### src/rtl/muldiv_sched_if.sv
// Handshake bundle between the EX stage and the HI/LO sequencer.
// master = EX-stage side (drives requests), slave = muldiv_sched.
interface muldiv_sched_if;
    logic       req_valid;
    logic [2:0] req_op;
    logic       flush;
    logic       xalu_start;
    logic [2:0] xalu_op;
    logic [1:0] hilo_we;
    logic       hilo_sel;
    logic       stall;
    logic       busy;
    logic       done;
    logic       xalu_abort;

    modport master (
        output req_valid, req_op, flush,
        input  xalu_start, xalu_op, hilo_we, hilo_sel,
        input  stall, busy, done, xalu_abort
    );

    modport slave (
        input  req_valid, req_op, flush,
        output xalu_start, xalu_op, hilo_we, hilo_sel,
        output stall, busy, done, xalu_abort
    );
endinterface

### src/rtl/muldiv_sched.sv
// HI/LO unit sequencer: launches mult/div, times them, raises stall.
// Ports: clk, reset (async active-low), bus (muldiv_sched_if.slave).
// Option: MULDIV_ABORT_EN lets flush in RUN abort the operation.
module muldiv_sched #(
    parameter int MULT_CYCLES = 5,
    parameter int DIV_CYCLES  = 10
) (
    input  logic           clk,
    input  logic           reset,
    muldiv_sched_if.slave  bus
);
    localparam int MAXC = (MULT_CYCLES > DIV_CYCLES) ? MULT_CYCLES
                                                     : DIV_CYCLES;
    localparam int CW   = ($clog2(MAXC) > 4) ? $clog2(MAXC) : 4;

    typedef enum logic {IDLE, RUN} state_t;

    state_t        state_q, state_d;
    logic [CW-1:0] cnt_q, cnt_d;
    // Low during reset and the first cycle after release; masks outputs.
    logic          rdy_q, rdy_d;

    logic       xalu_start;
    logic [2:0] xalu_op;
    logic [1:0] hilo_we;
    logic       hilo_sel;
    logic       stall;
    logic       done;
    logic       xalu_abort;

    always_comb begin
        state_d    = state_q;
        cnt_d      = cnt_q;
        rdy_d      = 1'b1;
        xalu_start = 1'b0;
        xalu_op    = 3'd0;
        hilo_we    = 2'b00;
        hilo_sel   = 1'b0;
        stall      = 1'b0;
        done       = 1'b0;
        xalu_abort = 1'b0;
        unique case (state_q)
            IDLE: begin
                if (rdy_q && bus.req_valid) begin
                    unique case (1'b1)
                        // mfhi/mflo: read select only, flush-agnostic
                        (bus.req_op[2:1] == 2'b11): begin
                            hilo_sel = ~bus.req_op[0];
                        end
                        bus.flush: begin
                        end
                        !bus.req_op[2]: begin
                            xalu_start = 1'b1;
                            xalu_op    = bus.req_op;
                            state_d    = RUN;
                            cnt_d      = bus.req_op[1]
                                       ? CW'(DIV_CYCLES - 1)
                                       : CW'(MULT_CYCLES - 1);
                        end
                        default: begin
                            hilo_we = bus.req_op[0] ? 2'b01 : 2'b10;
                        end
                    endcase
                end
            end
            RUN: begin
                stall = bus.req_valid;
`ifdef MULDIV_ABORT_EN
                if (bus.flush) begin
                    xalu_abort = 1'b1;
                    state_d    = IDLE;
                    cnt_d      = '0;
                end else if (cnt_q == '0) begin
                    done    = 1'b1;
                    state_d = IDLE;
                end else begin
                    cnt_d = cnt_q - CW'(1);
                end
`else
                if (cnt_q == '0) begin
                    done    = 1'b1;
                    state_d = IDLE;
                end else begin
                    cnt_d = cnt_q - CW'(1);
                end
`endif
            end
            default: begin
                state_d = IDLE;
                cnt_d   = '0;
            end
        endcase
    end

    always_ff @(posedge clk or negedge reset) begin
        if (!reset) begin
            state_q <= IDLE;
            cnt_q   <= '0;
            rdy_q   <= 1'b0;
        end else begin
            state_q <= state_d;
            cnt_q   <= cnt_d;
            rdy_q   <= rdy_d;
        end
    end

    assign bus.xalu_start = xalu_start;
    assign bus.xalu_op    = xalu_op;
    assign bus.hilo_we    = hilo_we;
    assign bus.hilo_sel   = hilo_sel;
    assign bus.stall      = stall;
    assign bus.busy       = (state_q == RUN);
    assign bus.done       = done;
    assign bus.xalu_abort = xalu_abort;
endmodule

### src/flat_wrapper.sv
// flat-port wrapper written by rule: the top's interface ports become plain ports
module muldiv_sched_flat 
#(
    parameter int MULT_CYCLES = 5,
    parameter int DIV_CYCLES  = 10
)
  (clk, reset, bus_req_valid, bus_req_op, bus_flush, bus_xalu_start, bus_xalu_op, bus_hilo_we, bus_hilo_sel, bus_stall, bus_busy, bus_done, bus_xalu_abort);
  muldiv_sched_if bus_i ();
  input  logic clk;
  input  logic reset;
  input wire logic [$bits(bus_i.req_valid)-1:0] bus_req_valid;
  input wire logic [$bits(bus_i.req_op)-1:0] bus_req_op;
  input wire logic [$bits(bus_i.flush)-1:0] bus_flush;
  output wire logic [$bits(bus_i.xalu_start)-1:0] bus_xalu_start;
  output wire logic [$bits(bus_i.xalu_op)-1:0] bus_xalu_op;
  output wire logic [$bits(bus_i.hilo_we)-1:0] bus_hilo_we;
  output wire logic [$bits(bus_i.hilo_sel)-1:0] bus_hilo_sel;
  output wire logic [$bits(bus_i.stall)-1:0] bus_stall;
  output wire logic [$bits(bus_i.busy)-1:0] bus_busy;
  output wire logic [$bits(bus_i.done)-1:0] bus_done;
  output wire logic [$bits(bus_i.xalu_abort)-1:0] bus_xalu_abort;
  assign bus_i.req_valid = bus_req_valid;
  assign bus_i.req_op = bus_req_op;
  assign bus_i.flush = bus_flush;
  assign bus_xalu_start = bus_i.xalu_start;
  assign bus_xalu_op = bus_i.xalu_op;
  assign bus_hilo_we = bus_i.hilo_we;
  assign bus_hilo_sel = bus_i.hilo_sel;
  assign bus_stall = bus_i.stall;
  assign bus_busy = bus_i.busy;
  assign bus_done = bus_i.done;
  assign bus_xalu_abort = bus_i.xalu_abort;
  muldiv_sched #(.MULT_CYCLES(MULT_CYCLES), .DIV_CYCLES(DIV_CYCLES)) u_core (.clk(clk), .reset(reset), .bus(bus_i));
endmodule
### config.mk
export PLATFORM = asap7
export DESIGN_NAME = muldiv_sched_flat
export DESIGN_NICKNAME = d
export VERILOG_FILES = /design/src/rtl/muldiv_sched_if.sv /design/src/rtl/muldiv_sched.sv /design/src/flat_wrapper.sv
export SDC_FILE = /design/constraint.sdc
export NUM_CORES = 1
export LEC_CHECK = 0
export ABC_AREA = 1
export BUFFER_PORTS_ARGS = -buffer_cell BUFx2_ASAP7_75t_R
export CAP_MARGIN = 10
export CORE_UTILIZATION = 40
export CORNER = BC
export CTS_BUF_LIST = BUFx4_ASAP7_75t_R
export DETAILED_ROUTE_END_ITERATION = 6
export PLACE_DENSITY = 0.66
export SLEW_MARGIN = 10
export SYNTH_ARGS = -nofsm -noshare
export SYNTH_HDL_FRONTEND = slang
export SYNTH_SLANG_ARGS = --single-unit
### constraint.sdc
# times in ps, capacitances in fF
create_clock -name clk -period 435 [get_ports clk]
set_clock_uncertainty 10 [all_clocks]
set_input_delay 108.75 -clock clk [delete_from_list [all_inputs] [get_ports clk]]
set_output_delay 108.75 -clock clk [all_outputs]
set_load 1 [all_outputs]
---- Word level (Yosys, flattened, before mapping) ----
Index checks and enable logic that the tools add are counted.
word-level totals
  input port bits ......................... 7
  word-level logic and storage cells ...... 46
  register bits after elaboration ......... 6
  output and inout port bits .............. 11
operators by class
  add/subtract/negate cells ............... 1
  reduce and logical (&&, ||, !) cells .... 3
  equal/unequal tests ..................... 6
  muxes and demuxes ....................... 31
  bitwise logic cells ..................... 2
operators with widths
  operator             count
  $mux 4               6
  $mux 2               7
  $mux 1               12
  $mux 3               4
  $ne 2x2->1 const B   4
  $pmux 4 s2           1
  $reduce_and 5->1     1
  $logic_not 4->1      1
  $sub 4x1->4 const B  1
  $eq 2x2->1 const B   1
  $ne 2x1->1 const B   1
  $not 1->1            2
  $pmux 1 s2           1
  $logic_and 1x1->1    1

---- Longest topological paths before layout ----
  depth in word-level cells ............... 6
  gate-level depth with buffers ........... 7
  depth with buffers taken out ............ 6

---- Least setup slack after synthesis ----
No wires, ideal clock.
  path kind ............................... input to output
  start point ............................. input port bus_req_valid
  end point ............................... output port bus_xalu_op[0]
  slack ................................... 152.5 ps
  stages .................................. 3
  data required time ...................... 316.2 ps
  arrival time ............................ 163.7 ps
  cell sequence ........................... NAND3x1 > NOR3x1 > AND2x2
between the ends
  longest elaborated chain between the ends .. 3
RTL lines
  item               RTL line            source
  start, declared    flat_wrapper.sv:11  input wire logic [$bits(bus_i.req_valid)-1:0] bus_req_valid;
  $logic_and 1x1->1  muldiv_sched.sv:44  if (rdy_q && bus.req_valid) begin
  $mux 3             muldiv_sched.sv:44
  $mux 3             muldiv_sched.sv:42  unique case (state_q)
  end, declared      flat_wrapper.sv:15  output wire logic [$bits(bus_i.xalu_op)-1:0] bus_xalu_op;
No other way between the ends.

---- Worst setup path in the final report ----
Ends and elaborated chain as after synthesis.

==> reports/results.tsv <==
metric	value	unit
outcome	finished, final reports clean	
Worst-Margin Slew	80.3	ps
share of cells above drive strength 1	0.356	
cts repair resizes	0	
min setup slack post-route	112	ps
post-DP HPWL	116	microns
vias in the first global route	585	
post-synthesis sequential area ratio	0.272	
Leak Pwr	5.32	nW
Hold Path Class	register to register	
Final Hold Viols	0	
WL per Instance	1.08	microns
dpl cell area	10.4	sq um
wl on M2	51	microns
crit path launch type	input pin	
Syn Inst Count	65	
RSZ-0062 raised after global routing	no	
final hold slack	50.5	ps
Cell variety after synth	23	
Post-Syn Area	8.37	sq um
Vias/cell	4.76	
slowest stage cell, crit path	NOR3x1	
global-route wire length before repair	228	microns
fin crit share	0.742	
CP arrival	204	ps
Final nets	96	
Most common cell on crit path	BUFx2	
DIE AREA	43.2	sq um
Crit Path Max Fanout	4	
maximum VDD drop	0.00263	V
Synthesis Warnings	1	
Tmin final	323	ps
fillers	122	
FMAX	3100	MHz
total track usage	0.0408	
1st-pass router iterations	2	
max cap viols	0	
length of routed M3 wiring	57	microns
fin. max-slew vios	0	
synthesized area per cell	0.129	sq um
antenna-violating nets left	0	
initial drt markers	6	
Final Util	0.547	
clock buffer depth	2	
Post-CTS Setup Bufs	0	
worst skew pair latency	33	ps
crit path buf inv count	2	
pin count of the biggest net entering global routing	8	
Reg2Reg Setup Slack	253	ps
Die Ht	6.57	microns
#FFs+latches synth	6	
core region area	19.6	sq um
total congestion overflow	0	
final wirelength	128	microns
Slew headroom	0.749	
Layout area overhead	28.0	%
Max stage delay on crit path	22	ps
via count	567	
antenna diode count	0	
critical path's top delay family	simple AND/OR/NAND/NOR gates	
clock-pin slew on the worst setup and hold paths	8	ps
CTS buffer count	3	
critical path class	input pin to output port	
die width	6.57	microns
worst path cell trace	BUFx2 -> NAND3x1 -> NOR3x1 -> AND2x2 -> BUFx2	
CTS tree	done	
crit end category	output port	
Power Density	15300	nW/um^2
Ports	18	
Setup Total Neg Slack	0	ps
clock sink count	6	
Setup Viol. Count Final	0	
# DRC	0	
CTS root buffer	BUFx4	
Routed M4 length	13	microns
Port-buffer cells	15	
Rows	16	
Initial Util	0.427	
dpl ws	111	ps
finished layout cell area	10.7	sq um
H-tree depth	1	
CTS Hold Bufs	0	
gpl congestion	0.470	
Req. time, crit path	316	ps
==> per-stage QoR <==
step           power (mW)  std cells
3_3_place_gp        0.142        116
2_1_floorplan       0.133         72
4_1_cts             0.165        119
3_5_place_dp        0.142        116
5_1_grt             0.171        119
6_report            0.164        119
==> worst paths after layout <==
path,end,depth (start not counted),from
min in group asynchronous,u_core.cnt_q[3],1,reset
min reg2reg,u_core.cnt_q[3],3,u_core.cnt_q[3]
max in group asynchronous,u_core.cnt_q[1],1,reset
max reg2reg,u_core.cnt_q[3],5,u_core.bus.busy
max,bus_xalu_op[0],5,bus_req_valid
min,u_core.cnt_q[3],3,u_core.cnt_q[3]
==> area by class of cell <==
type                            instances  area (sq um)  share of cell area
Inverter                               14         0.685              0.0639
Tap cell                               32         0.933              0.0871
Timing Repair Buffer                   15          1.09               0.102
Clock buffer                            3         0.306              0.0286
Sequential cell                         6          2.27               0.212
Multi-Input combinational cell         40          5.03               0.469
Tie cell                                9         0.394              0.0367
==> state kept, by name (all words and copies together), names as in the netlist <==
signal	count
u_core.cnt_q	4
u_core.bus.busy	1
u_core.rdy_q	1
==> power breakdown <==
part	internal [mW]	switching, mW
combinational	0.0366	0.0522
clock	0.0163	0.00696
sequential	0.0324	0.0196
total	0.0854	0.0787
==> layout by cell type (no fill, tap or decap) <==
cell type and n:
BUFx2 15, INVx1 12, TIEHIx1 7, NAND3x1 6, NOR2x1 6, DFFASRHQNx1 6, OAI21x1 4, NAND2x2 4
AND2x2 3, AND3x1 3, AOI21x1 3, BUFx4 3, NOR3x1 2, NAND3x2 2, NAND2x1 2, TIELOx1 2
INVx5 1, AND4x1 1, NOR2x2 1, INVx2 1, AO21x1 1, OR4x1 1, OA21x2 1
==> layer usage <==
| metal | GRT usage | vias to the layer above | share of wire |
|---|---|---|---|
| M7 | 0 | - | 0 |
| M6 | 0 | 0 | 0 |
| M5 | 0.0203 | 0 | 0.047 |
| M4 | 0.0139 | 10 | 0.10 |
| M3 | 0.0786 | 25 | 0.45 |
| M2 | 0.0872 | 297 | 0.40 |
| M1 | - | 235 | - |
==> synthesized netlist by cell type <==
cell	count	area [sq um]
NAND2x2	4	0.583
TIELOx1	1	0.0437
OAI21x1	4	0.467
AOI21x1	3	0.350
OR4x1	1	0.102
OA21x2	1	0.102
AND4x1	1	0.102
AO21x1	1	0.0875
NAND3x1	6	0.962
NOR2x1	6	0.525
NAND2x1	2	0.175
NOR2x2	1	0.146
INVx2	1	0.0583
TIEHIx1	1	0.0437
AND3x1	3	0.262
DFFASRHQNx1	6	2.27
AND2x2	3	0.262
BUFx6f	1	0.146
INVx5	1	0.102
NOR3x1	2	0.321
BUFx2	2	0.146
NAND3x2	2	0.583
INVx1	12	0.525
==> worst register-to-register path, stage by stage (launching register included) <==
cell	delay, ps
DFFASRHQNx1	73
INVx5	16
OAI21x1	28
INVx2	18
NOR2x1	13
OAI21x1	10
==> cells by family (layout without fill, tap and decap cells) <==
family,after synthesis,in the layout,share of synthesized area
simple gates,31,31,0.481
buf+inv,17,32,0.117
compound gates,9,9,0.120
flops,6,6,0.272
other cells,2,9,0.0105
(Power assumes the default switching activity.)
